==> src/rtl/xbar_prog_verify.sv <==
// Program-and-verify engine for one crossbar row: drive, settle, sense, correct, per column.
// Optional per-column failure map enabled by defining XBAR_PV_FAIL_MAP_EN.
module xbar_prog_verify #(
   parameter int DATA_W     = 32,
   parameter int N          = 32,
   parameter int IDX_W      = 5,
   parameter int ITER_MAX   = 5,
   parameter int TOL        = 16,
   parameter int SETTLE_CYC = 4
)(
   input  logic              clk,
   input  logic              rstn,
   input  logic              start,
   input  logic [IDX_W-1:0]  row_idx,
   input  logic              tgt_wr_en,
   input  logic [IDX_W-1:0]  tgt_wr_idx,
   input  logic [DATA_W-1:0] tgt_wr_data,
   output logic              busy,
   output logic              done,
   output logic [IDX_W:0]    fail_cnt,
   output logic [IDX_W-1:0]  mux_row,
   output logic [IDX_W-1:0]  mux_col,
   output logic [DATA_W-1:0] dac_data,
   output logic              dac_valid,
   output logic              adc_req,
   input  logic              adc_rdy,
   input  logic [DATA_W-1:0] adc_data
`ifdef XBAR_PV_FAIL_MAP_EN
   ,
   output logic [N-1:0]      fail_map
`endif
);

   localparam int ITER_W = $clog2(ITER_MAX + 1);
   localparam int SET_W  = $clog2(SETTLE_CYC + 1);

   typedef enum logic [2:0] {
      S_IDLE, S_PROGRAM, S_SETTLE, S_SENSE, S_COMPARE, S_DONE
   } state_t;

   state_t r_state, w_state_nxt;

   logic [DATA_W-1:0] r_tgt [N];
   logic [IDX_W-1:0]  r_row, r_col;
   logic [ITER_W-1:0] r_iter;
   logic [SET_W-1:0]  r_set_cnt;
   logic [DATA_W-1:0] r_drive, r_sensed;
   logic [IDX_W:0]    r_fail_cnt;
`ifdef XBAR_PV_FAIL_MAP_EN
   logic [N-1:0]      r_fail_map;
`endif

   logic                     w_wr, w_pass, w_iter_last, w_col_last;
   logic [IDX_W-1:0]         w_col_inc;
   logic [DATA_W-1:0]        w_tgt0, w_tgt_cur, w_tgt_nxt, w_drive_sat;
   logic signed [DATA_W:0]   w_err;
   logic [DATA_W:0]          w_abs_err;
   logic signed [DATA_W+1:0] w_drive_sum;

   // Target RAM is writable only while no row is in flight.
   assign w_wr = tgt_wr_en && (r_state == S_IDLE || r_state == S_DONE);

   always_ff @(posedge clk) begin
      if (w_wr) r_tgt[tgt_wr_idx] <= tgt_wr_data;
   end

   // Same-edge write to column 0 must be seen by the first drive.
   assign w_tgt0 = (w_wr && tgt_wr_idx == '0) ? tgt_wr_data : r_tgt[0];

   assign w_tgt_cur   = r_tgt[r_col];
   assign w_col_inc   = r_col + IDX_W'(1);
   assign w_tgt_nxt   = r_tgt[w_col_inc];
   assign w_col_last  = (r_col == IDX_W'(N - 1));
   assign w_iter_last = (r_iter == ITER_W'(ITER_MAX - 1));

   assign w_err       = $signed({1'b0, r_sensed}) - $signed({1'b0, w_tgt_cur});
   assign w_abs_err   = w_err[DATA_W] ? (DATA_W+1)'(-w_err) : (DATA_W+1)'(w_err);
   assign w_pass      = (w_abs_err <= (DATA_W+1)'(TOL));
   assign w_drive_sum = $signed({2'b00, r_drive}) - $signed({w_err[DATA_W], w_err});

   // Corrected drive clamps at both rails instead of wrapping.
   always_comb begin
      if (w_drive_sum[DATA_W+1])  w_drive_sat = '0;
      else if (w_drive_sum[DATA_W]) w_drive_sat = '1;
      else                        w_drive_sat = w_drive_sum[DATA_W-1:0];
   end

   always_ff @(posedge clk or negedge rstn) begin
      if (!rstn) r_state <= S_IDLE;
      else       r_state <= w_state_nxt;
   end

   always_comb begin
      w_state_nxt = r_state;
      busy        = 1'b0;
      done        = 1'b0;
      dac_valid   = 1'b0;
      adc_req     = 1'b0;
      case (r_state)
         S_IDLE:    if (start) w_state_nxt = S_PROGRAM;
         S_PROGRAM: begin
            busy        = 1'b1;
            dac_valid   = 1'b1;
            w_state_nxt = S_SETTLE;
         end
         S_SETTLE: begin
            busy = 1'b1;
            if (r_set_cnt == SET_W'(SETTLE_CYC - 1)) w_state_nxt = S_SENSE;
         end
         S_SENSE: begin
            busy    = 1'b1;
            adc_req = 1'b1;
            if (adc_rdy) w_state_nxt = S_COMPARE;
         end
         S_COMPARE: begin
            busy = 1'b1;
            if ((w_pass || w_iter_last) && w_col_last) w_state_nxt = S_DONE;
            else                                       w_state_nxt = S_PROGRAM;
         end
         S_DONE: begin
            done        = 1'b1;
            w_state_nxt = S_IDLE;
         end
         default: w_state_nxt = S_IDLE;
      endcase
   end

   always_ff @(posedge clk or negedge rstn) begin
      if (!rstn) begin
         r_row      <= '0;
         r_col      <= '0;
         r_iter     <= '0;
         r_set_cnt  <= '0;
         r_drive    <= '0;
         r_sensed   <= '0;
         r_fail_cnt <= '0;
`ifdef XBAR_PV_FAIL_MAP_EN
         r_fail_map <= '0;
`endif
      end else begin
         case (r_state)
            S_IDLE: if (start) begin
               r_row      <= row_idx;
               r_col      <= '0;
               r_iter     <= '0;
               r_fail_cnt <= '0;
               r_drive    <= w_tgt0;
`ifdef XBAR_PV_FAIL_MAP_EN
               r_fail_map <= '0;
`endif
            end
            S_PROGRAM: r_set_cnt <= '0;
            S_SETTLE:  r_set_cnt <= r_set_cnt + SET_W'(1);
            S_SENSE:   if (adc_rdy) r_sensed <= adc_data;
            S_COMPARE: begin
               if (w_pass || w_iter_last) begin
                  if (!w_pass) begin
                     r_fail_cnt <= r_fail_cnt + (IDX_W+1)'(1);
`ifdef XBAR_PV_FAIL_MAP_EN
                     r_fail_map[r_col] <= 1'b1;
`endif
                  end
                  if (!w_col_last) begin
                     r_col   <= w_col_inc;
                     r_iter  <= '0;
                     r_drive <= w_tgt_nxt;
                  end
               end else begin
                  r_drive <= w_drive_sat;
                  r_iter  <= r_iter + ITER_W'(1);
               end
            end
            default: ;
         endcase
      end
   end

   assign mux_row  = r_row;
   assign mux_col  = r_col;
   assign dac_data = r_drive;
   assign fail_cnt = r_fail_cnt;
`ifdef XBAR_PV_FAIL_MAP_EN
   assign fail_map = r_fail_map;
`endif

endmodule

==> config.mk <==
export PLATFORM = ihp-sg13g2
export DESIGN_NAME = xbar_prog_verify
export DESIGN_NICKNAME = d
export VERILOG_FILES = /design/src/rtl/xbar_prog_verify.sv
export SDC_FILE = /design/constraint.sdc
export NUM_CORES = 2
export LEC_CHECK = 0
export BUFFER_PORTS_ARGS = -buffer_cell sg13g2_buf_1
export CAP_MARGIN = 20
export CELL_PAD_IN_SITES_DETAIL_PLACEMENT = 0
export CELL_PAD_IN_SITES_GLOBAL_PLACEMENT = 1
export CORE_MARGIN = 22
export CORE_UTILIZATION = 45
export CTS_CLUSTER_DIAMETER = 30
export DETAILED_ROUTE_END_ITERATION = 16
export GPL_ROUTABILITY_DRIVEN = 0
export GPL_TIMING_DRIVEN = 0
export PLACE_DENSITY = 0.77
export SLEW_MARGIN = 20
export SYNTH_ARGS = -nofsm -noshare
export SYNTH_HDL_FRONTEND = slang
export SYNTH_SLANG_ARGS = --single-unit
==> constraint.sdc <==
create_clock -name clk -period 4.6 [get_ports clk]
set_input_delay 0.92 -clock clk [delete_from_list [all_inputs] [get_ports clk]]
set_output_delay 0.92 -clock clk [all_outputs]
set_load 0.005 [all_outputs]
==> ihp-sg13g2_excerpts/config.mk <==
# Some lines of ihp-sg13g2/config.mk
# A value set with ?= is a default, which the design's own settings replace.
export DONT_USE_CELLS += \
sg13g2_lgcp_1 \
sg13g2_sighold \
sg13g2_slgcp_1 \
sg13g2_dfrbp_2
export CORE_MARGIN ?= 17.5
export PLACE_DENSITY ?= 0.65
export MIN_ROUTING_LAYER    ?= Metal2
export MAX_ROUTING_LAYER    ?= Metal5
==> ihp-sg13g2_excerpts/tech.lef <==
# Some lines of ihp-sg13g2/lef/sg13g2_tech.lef
LAYER Metal1
  TYPE ROUTING ;
  DIRECTION HORIZONTAL ;
  PITCH 0.42 ;
  WIDTH 0.16 ;
END Metal1
LAYER Metal2
  TYPE ROUTING ;
  DIRECTION VERTICAL ;
  PITCH 0.48 ;
  WIDTH 0.20 ;
END Metal2
LAYER Metal3
  TYPE ROUTING ;
  DIRECTION HORIZONTAL ;
  PITCH 0.42 ;
  WIDTH 0.20 ;
END Metal3
LAYER Metal4
  TYPE ROUTING ;
  DIRECTION VERTICAL ;
  PITCH 0.48 ;
  WIDTH 0.20 ;
END Metal4
LAYER Metal5
  TYPE ROUTING ;
  DIRECTION HORIZONTAL ;
  PITCH 0.42 ;
  WIDTH 0.20 ;
END Metal5
# Some lines of ihp-sg13g2/lef/sg13g2_stdcell.lef
SITE CoreSite
  CLASS CORE ;
  SIZE 0.48 BY 3.78 ;
END CoreSite
==> ihp-sg13g2_excerpts/setRC.tcl <==
# Some lines of ihp-sg13g2/setRC.tcl
# kohm/um and pF/um, for estimates until the routed wires are extracted.
set_layer_rc -layer Metal2 -resistance 2.53519E-03 -capacitance 1.69121E-04
set_layer_rc -layer Metal3 -resistance 1.54329E-03 -capacitance 1.82832E-04
set_layer_rc -layer Metal4 -resistance 6.31424E-04 -capacitance 1.66454E-04
set_layer_rc -layer Metal5 -resistance 6.84051E-04 -capacitance 8.57431E-05
set_wire_rc -signal -resistance 2.07259E-03 -capacitance 1.73072E-04
set_wire_rc -clock -resistance 2.48603E-03 -capacitance 1.44812E-04
==> ihp-sg13g2_excerpts/cells.lib <==
/* An excerpt, not the whole library; the values are those that the flow read. Cells: for some kinds
   of gate, the type with the most instances after synthesis. Some cells of the worst setup path
   after synthesis are included. Some of that path's arcs have their delay table, in full. Of an
   arc's conditions, only those that set its delay on the path are kept. Further tables are
   examples, with their first few index points only. Everything else is left out. */
/* ihp-sg13g2/lib/sg13g2_stdcell_typ_1p20V_25C.lib */
library (sg13g2_stdcell_typ_1p20V_25C) {
  delay_model : table_lookup;
  capacitive_load_unit (1,pf);
  leakage_power_unit : "1pW";
  time_unit : "1ns";
  voltage_unit : "1V";
  nom_temperature : 25;
  nom_voltage : 1.2;
  operating_conditions (sg13g2_stdcell_typ_1p20V_25C) {
    process : 1;
    temperature : 25;
    voltage : 1.2;
  }
  power_lut_template (POWER_7x7ds1) {
    variable_1 : input_transition_time;
    variable_2 : total_output_net_capacitance;
  }
  lu_table_template (TIMING_DELAY_7x7ds1) {
    variable_1 : input_net_transition;
    variable_2 : total_output_net_capacitance;
  }
  power_lut_template (passive_POWER_7x1ds1) {
    variable_1 : input_transition_time;
  }
  cell (sg13g2_a221oi_1) {
    area : 14.5152;
    pin (Y) {
      direction : "output";
      function : "!((A1*A2)+(B1*B2)+C1)";
      timing () {
        related_pin : "C1";
        timing_sense : negative_unate;
        timing_type : combinational;
        when : "(!A1 * !A2 * B1 * !B2)";
        cell_fall (TIMING_DELAY_7x7ds1) {
          index_1 ("0.0186, 0.0966, 0.174, 0.3294, 0.6408, 1.263, 2.5074");
          index_2 ("0.001, 0.0234, 0.039, 0.0648, 0.108, 0.18, 0.3");
          values ( \
            "0.0251661, 0.0766591, 0.111326, 0.168722, 0.264718, 0.424709, 0.691215", \
            "0.0502462, 0.123242, 0.160686, 0.219104, 0.315089, 0.474931, 0.74202", \
            "0.0637931, 0.158347, 0.202122, 0.265656, 0.364101, 0.52419, 0.790467", \
            "0.0815354, 0.211204, 0.267073, 0.344023, 0.454387, 0.620766, 0.887927", \
            "0.104704, 0.288325, 0.364567, 0.465874, 0.603414, 0.796157, 1.0811", \
            "0.132301, 0.394867, 0.504128, 0.643297, 0.830224, 1.07615, 1.41609", \
            "0.161733, 0.529665, 0.689672, 0.893531, 1.15271, 1.49212, 1.93593" \
          );
        }
      }
    }
    pin (A1) {
      direction : "input";
      capacitance : 0.00296655;
    }
    pin (A2) {
      direction : "input";
      capacitance : 0.00300247;
    }
    pin (B1) {
      direction : "input";
      capacitance : 0.00292453;
    }
    pin (B2) {
      direction : "input";
      capacitance : 0.00302059;
    }
    pin (C1) {
      direction : "input";
      capacitance : 0.0028559;
    }
  }
  cell (sg13g2_buf_1) {
    area : 7.2576;
    cell_leakage_power : 110.317;
    pin (X) {
      direction : "output";
      function : "A";
    }
    pin (A) {
      direction : "input";
      capacitance : 0.00226339;
    }
  }
  cell (sg13g2_buf_16) {
    area : 45.36;
    pin (X) {
      direction : "output";
      function : "A";
      timing () {
        related_pin : "A";
        timing_sense : positive_unate;
        timing_type : combinational;
        cell_rise (TIMING_DELAY_7x7ds1) {
          index_1 ("0.0186, 0.0966, 0.174, 0.3294, 0.6408, 1.263, 2.5074");
          index_2 ("0.001, 0.3744, 0.624, 1.0368, 1.728, 2.88, 4.8");
          values ( \
            "0.0559696, 0.129942, 0.174003, 0.246122, 0.366899, 0.567565, 0.901839", \
            "0.09361, 0.168776, 0.212744, 0.284899, 0.405533, 0.606663, 0.940961", \
            "0.118026, 0.195208, 0.238981, 0.311206, 0.431669, 0.632459, 0.966917", \
            "0.153532, 0.234971, 0.278392, 0.350112, 0.470125, 0.670778, 1.00496", \
            "0.20233, 0.294003, 0.336776, 0.408536, 0.527923, 0.72739, 1.06152", \
            "0.267844, 0.375442, 0.419163, 0.490642, 0.60992, 0.808407, 1.14129", \
            "0.357741, 0.487835, 0.534002, 0.609052, 0.728364, 0.926306, 1.25873" \
          );
        }
      }
    }
    pin (A) {
      direction : "input";
      capacitance : 0.0170499;
    }
  }
  cell (sg13g2_dfrbpq_1) {
    area : 48.9888;
    cell_leakage_power : 510.516;
    pin (Q) {
      direction : "output";
      function : "IQ";
      timing () {
        related_pin : "CLK";
        timing_sense : non_unate;
        timing_type : rising_edge;
        cell_rise (TIMING_DELAY_7x7ds1) {
          index_1 ("0.0186, 0.0966, 0.174, 0.3294, 0.6408, 1.263, 2.5074");
          index_2 ("0.001, 0.0234, 0.039, 0.0648, 0.108, 0.18, 0.3");
          values ( \
            "0.156312, 0.221556, 0.264872, 0.336742, 0.456284, 0.655461, 0.98727", \
            "0.193883, 0.259702, 0.303134, 0.374646, 0.494267, 0.693571, 1.02603", \
            "0.219552, 0.28525, 0.328671, 0.400172, 0.519756, 0.718981, 1.05283", \
            "0.258003, 0.323679, 0.367198, 0.438686, 0.558207, 0.75734, 1.0894", \
            "0.313349, 0.378983, 0.422406, 0.494019, 0.613563, 0.812697, 1.14462", \
            "0.389671, 0.455303, 0.498808, 0.570266, 0.689911, 0.889149, 1.22102", \
            "0.492522, 0.55849, 0.601935, 0.673454, 0.793027, 0.992345, 1.32417" \
          );
        }
      }
    }
    pin (CLK) {
      direction : "input";
      capacitance : 0.00276968;
      internal_power () {
        rise_power (passive_POWER_7x1ds1) {
          index_1 ("0.0186, 0.0966, 0.174");
          values ( \
            "0.0110468, 0.0106605, 0.0106869" \
          );
        }
      }
    }
    pin (D) {
      direction : "input";
      capacitance : 0.00141962;
    }
    pin (RESET_B) {
      direction : "input";
      capacitance : 0.00508666;
    }
    ff (IQ,IQN) {
      clear : "RESET_B'";
      clocked_on : "CLK";
      next_state : "D";
    }
  }
  cell (sg13g2_mux2_1) {
    area : 18.144;
    cell_leakage_power : 246.339;
    pin (X) {
      direction : "output";
      function : "(!S*A0)+(S*A1)";
      internal_power () {
        related_pin : "S";
        rise_power (POWER_7x7ds1) {
          index_1 ("0.0186, 0.0966, 0.174");
          index_2 ("0.001, 0.0234, 0.039");
          values ( \
            "0.00907677, 0.00945737, 0.00948487", \
            "0.00898543, 0.00934673, 0.00940513", \
            "0.00895423, 0.00924473, 0.00930633" \
          );
        }
      }
    }
    pin (A0) {
      direction : "input";
      capacitance : 0.00278055;
    }
    pin (A1) {
      direction : "input";
      capacitance : 0.00288461;
    }
    pin (S) {
      direction : "input";
      capacitance : 0.00505031;
    }
  }
  cell (sg13g2_o21ai_1) {
    area : 9.072;
    cell_leakage_power : 126.64;
    pin (Y) {
      direction : "output";
      function : "!((A1+A2)*B1)";
    }
    pin (A1) {
      direction : "input";
      capacitance : 0.00337155;
    }
    pin (A2) {
      direction : "input";
      capacitance : 0.0033406;
    }
    pin (B1) {
      direction : "input";
      capacitance : 0.00320963;
    }
  }
}
-- Cells and area after synthesis, for the excerpt's cell types
- cells by type (library cell ; number ; area of all instances (µm²)):
    mux2_1 ; 1262 ; 22897.7
    dfrbpq_1 ; 1113 ; 54524.5
    buf_1 ; 495 ; 3592.5
    o21ai_1 ; 290 ; 2630.9
    a221oi_1 ; 57 ; 827.4
    buf_16 ; 10 ; 453.6
    other types (38) ; 2244 ; 35605.7
    total ; 5471 ; 120532.3

-- Worst setup path after synthesis, arc by arc
No wires, ideal clock.
- path kind: register to register
- launch clock arrival: 0.0000 ns
- arc by arc (library cell ; timing arc ; edge in and out ; input slew (ns) ; output load (pF) ; arc delay (ns)):
    dfrbpq_1 ; CLK -> Q ; rise -> rise ; 0.0000 ; 0.0223 ; 0.2094
    buf_16 ; A -> X ; rise -> rise ; 0.0990 ; 0.0701 ; 0.1083
    buf_16 ; A -> X ; rise -> rise ; 0.0346 ; 0.0535 ; 0.0741
    buf_8 ; A -> X ; rise -> rise ; 0.0279 ; 0.0664 ; 0.0860
    buf_8 ; A -> X ; rise -> rise ; 0.0463 ; 0.0589 ; 0.0921
    buf_8 ; A -> X ; rise -> rise ; 0.0434 ; 0.0693 ; 0.0948
    buf_8 ; A -> X ; rise -> rise ; 0.0483 ; 0.0733 ; 0.0987
    buf_4 ; A -> X ; rise -> rise ; 0.0503 ; 0.0769 ; 0.1502
    buf_8 ; A -> X ; rise -> rise ; 0.0916 ; 0.0782 ; 0.1219
    buf_8 ; A -> X ; rise -> rise ; 0.0541 ; 0.0613 ; 0.0968
    buf_4 ; A -> X ; rise -> rise ; 0.0448 ; 0.0817 ; 0.1511
    buf_4 ; A -> X ; rise -> rise ; 0.0960 ; 0.0803 ; 0.1780
    [... 14 more ...] ; -- ; -- ; -- ; -- ; --
    a221oi_1 ; A1 -> Y ; fall -> rise ; 0.0431 ; 0.0031 ; 0.1348
    nand4_1 ; D -> Y ; rise -> fall ; 0.1104 ; 0.0036 ; 0.1327
    buf_4 ; A -> X ; fall -> fall ; 0.0815 ; 0.0123 ; 0.1006
    o21ai_1 ; A2 -> Y ; fall -> rise ; 0.0267 ; 0.0087 ; 0.1161
    buf_8 ; A -> X ; rise -> rise ; 0.1257 ; 0.0312 ; 0.1150
    nand2b_2 ; A_N -> Y ; rise -> rise ; 0.0337 ; 0.0087 ; 0.0870
    buf_8 ; A -> X ; rise -> rise ; 0.0361 ; 0.0158 ; 0.0702
    a221oi_1 ; C1 -> Y ; rise -> fall ; 0.0223 ; 0.0036 ; 0.0323
    buf_4 ; A -> X ; fall -> fall ; 0.0764 ; 0.0112 ; 0.0973
    buf_8 ; A -> X ; fall -> fall ; 0.0257 ; 0.0272 ; 0.0757
    a21o_1 ; A1 -> X ; fall -> fall ; 0.0260 ; 0.0032 ; 0.1010
    o21ai_1 ; A2 -> Y ; fall -> rise ; 0.0284 ; 0.0014 ; 0.0651
- arrival time: 4.1249 ns
- required time: 4.4737 ns
- slack: 0.3488 ns

==> summary.txt <==
Setup path
  – Data arrival, critical path: ~5.9 ns
  – Crit Path Class: reg -> reg
  – Slowest CP cell: a221oi_1
  – Critical path startpoint category: flip-flop
  – Crit Path Max Fanout: 8
  – Worst Setup End Kind: flip-flop
  – CP most frequent cell: buf_8
  – CP Data Required Time: 4.93 ns
  – Worst R2R Path Depth: 43
  – CP peak stage delay: between 0.4 and 0.5 ns

Timing
  – Slew headroom: between 60% and 70%
  – Final hold vios: 0
  – Post-route minimum period: around 5.6 ns
  – Max-fanout violation count: 3
  – Setup Skew: 0.03861 ns
  – Endpoints failing setup: 47
  – Final hold slack: just over 0.3 ns
  – Final Max Slew Viols: 0
  – RSZ-0062 raised after global routing: true
  – Max Clock Freq: approximately 0.18 GHz
  – Fin crit share: 121.2%
  – Worst-Margin Slew: 0.9325 ns
  – Setup ws final: -0.9774 ns

Synthesis
  – Synth cell types: 44
  – Main synth FF type: dfrbpq_1
  – Synth Area per Inst: between 20 and 25 µm²
  – Synth Instances: 5471
  – Largest area contributor in the netlist: dfrbpq_1
  – Synth top area cells: dfrbpq_1 (45%), mux2_1 (19%), mux4_1 (15%)
  – Yosys warning total: 1
  – Post-synth top area share: between 40% and 50%
  – Syn Std Cell Area: 120500 µm²
  – #FFs+latches synth: 1113
  – Seq/Total Area, Yosys: between 40 and 50%

Clock tree
  – Clk pin slew, worst setup/hold paths: ~0.020 ns
  – CTS tree: built
  – Max H-tree Level: 6
  – Max clock buf depth: 4
  – CTS Sinks: between 1000 and 1500
  – Worst-skew pair later-pin latency: approximately 0.48 ns
  – CTS Buf Count: 430
  – CTS root buffer: buf_16

Drt
  – Detail Route Antenna Nets: 0
  – Routed WL per cell: about 56 µm
  – DR DRC count: 0
  – Iter 0 DRT Violations: 7028
  – Post-Route WL: 452400 µm
  – Vias per std cell: 7.328
  – First-pass DRT Iterations: 5
  – Vias: between 50000 and 60000

Cells and area
  – Share of post-route cells with drive strength above 1: 16.39%
  – Final Cell Area: between 150000 and 200000 µm²
  – Most common cell after layout, fill and taps aside: mux2_1
  – # fillers: 12170
  – # nets final: around 7900
  – Most frequent cells in the layout: mux2_1 (1246), dfrbpq_1 (1108), buf_1 (1026)
  – Area Growth Syn to Fin: 36.69%
  – Multi-input logic area: between 50000 and 60000 µm²
  – Register Area: roughly 55000 µm²
  – Final Util: between 60% and 70%

Place
  – # port buffers: between 90 and 100
  – Sum of net half-perimeters after detailed placement: between 300000 and 400000 µm
  – Post-DP Area: roughly 130000 µm²

Global route
  – Total track usage: between 10% and 20%
  – Largest net degree at the start of global routing: 17
  – Initial antenna violation count: 13
  – Number of global-route vias before repair: about 55000
  – First-pass GRT wire length: between 500000 and 600000 µm
  – Grt ovf: 0

Die
  – Core area: roughly 270000 µm²
  – Die Y-Extent: ~560 µm
  – Full die area: approximately 320000 µm²
  – Well tap count: 0
  – Initial Utilization: between 40% and 50%
  – I/O pins: between 100 and 150
  – Rows: between 100 and 150
  – Die width: approximately 560 µm

Power and ir drop
  – Maximum vdd drop: ~0.0092 V
  – Leakage: 7947 nW
  – PD cells: 299.4 nW/µm²

Hold path
  – Hold Path Stages: 2
  – Worst min path class: reg -> reg

Job
  – MaxCap Viol Count: 0

Run status
  – Status: complete, but fails checks
  – Failing checks: fanout limit, setup timing
==> kinds of logic (layout without fill, tap and decap cells) <==
kind of cell	after synthesis	count (layout)	share of synthesized area, %
compound gates	643	643	5.350
xor+xnor	121	121	1.457
buf+inv	793	2379	6.146
flops	1113	1113	45.24
mux	1738	1738	33.98
other cells	1	1029	0.006021
simple gates	1062	1062	7.820
==> state kept, by name, indices dropped and copies added (netlist names) <==
| register | count |
|---|---|
| r_set_cnt | 3 |
| dac_data | 32 |
| r_sensed | 32 |
| r_tgt | 1024 |
| r_iter | 3 |
| r_state | 3 |
| mux_col | 5 |
| fail_cnt | 6 |
| mux_row | 5 |
==> per-stage QoR <==
stage / setup WS (ns) / TNS, ns / cells / power, mW
2_1_floorplan: 0.3488 / 0 / 6494 / 23.95
3_3_place_gp: -2.893 / -86.21 / 6590 / 26.21
3_5_place_dp: -9.225 / -360.09 / 7045 / 26.55
4_1_cts: -0.9814 / -36.25 / 7998 / 48.40
5_1_grt: -1.249 / -47.71 / 8080 / 50.51
6_report: -0.9774 / -36.92 / 8085 / 49.33
==> critical path: cells and delay by family (launching register included) <==
family / cells / cell delay [ns]
DFF: 1 / 0.19
buffers and inverters: 21 / 2.18
xor gates and xnor gates: 1 / 0.09
and+or+nand+nor: 10 / 1.22
AOI/OAI and AO/OA: 11 / 1.73
==> cells in the mapped netlist, types with 25 or more instances <==
| master | number |
|---|---|
| and3_1 | 25 |
| o21ai_1 | 290 |
| nand2b_1 | 83 |
| buf_8 | 56 |
| nor2_1 | 254 |
| mux2_1 | 1262 |
| or2_1 | 45 |
| dfrbpq_1 | 1113 |
| mux4_1 | 472 |
| and2_1 | 80 |
| a21o_1 | 47 |
| a221oi_1 | 57 |
| buf_2 | 91 |
| nor3_1 | 84 |
| nand4_1 | 41 |
| buf_1 | 495 |
| buf_4 | 48 |
| nor4_1 | 25 |
| nand3_1 | 105 |
| nand2_1 | 222 |
| a21oi_1 | 190 |
| xnor2_1 | 99 |
| a22oi_1 | 51 |
| inv_1 | 88 |
==> metal layers <==
metal / wire length [µm] / track usage (%)
Metal5: 11260 / 1.264
Metal2: 187200 / 38.80
Metal3: 198300 / 28.82
Metal4: 55510 / 4.181
==> area by class of cell <==
| class | instances | area share [%] |
|---|---|---|
| Timing Repair Buffer | 901 | 6.932 |
| Tie cell | 1024 | 4.511 |
| Sequential cell | 1113 | 33.10 |
| Buffer | 665 | 4.813 |
| Multi-Input combinational cell | 3564 | 35.86 |
| Antenna cell | 5 | 0.01652 |
| Inverter | 93 | 0.3227 |
| Clock inverter | 198 | 0.7995 |
| Clock buffer | 522 | 13.64 |
==> repair_timing <==
action,4_1_cts,5_1_grt
pin swaps,140,127
cloned,0,0
setup buffers,296,110
setup endpoints to repair,47,47
resized for setup,758,125
hold buffers,0,0
==> path summary, 6_finish.rpt <==
| kind | end | startpoint | slack [ns] |
|---|---|---|---|
| min | r_set_cnt[2]$_DFFE_PN0P_ | r_set_cnt[2]$_DFFE_PN0P_ | 0.30 |
| min in group asynchronous | dac_data[28]$_DFFE_PN0P_ | rstn | 1.06 |
| max reg2reg | dac_data[15]$_DFFE_PN0P_ | mux_col[2]$_DFFE_PN0P_ | -0.98 |
| min reg2reg | r_set_cnt[2]$_DFFE_PN0P_ | r_set_cnt[2]$_DFFE_PN0P_ | 0.30 |
| max in group asynchronous | dac_data[12]$_DFFE_PN0P_ | rstn | 2.71 |
| max | dac_data[15]$_DFFE_PN0P_ | mux_col[2]$_DFFE_PN0P_ | -0.98 |
==> power breakdown <==
| part | switching [mW] | total, mW | internal [mW] |
|---|---|---|---|
| sequential | 1.27 | 17.9 | 16.6 |
| clock | 5.41 | 21.2 | 15.7 |
| combinational | 5.10 | 10.3 | 5.17 |
Power figures use the tool's default switching activity.
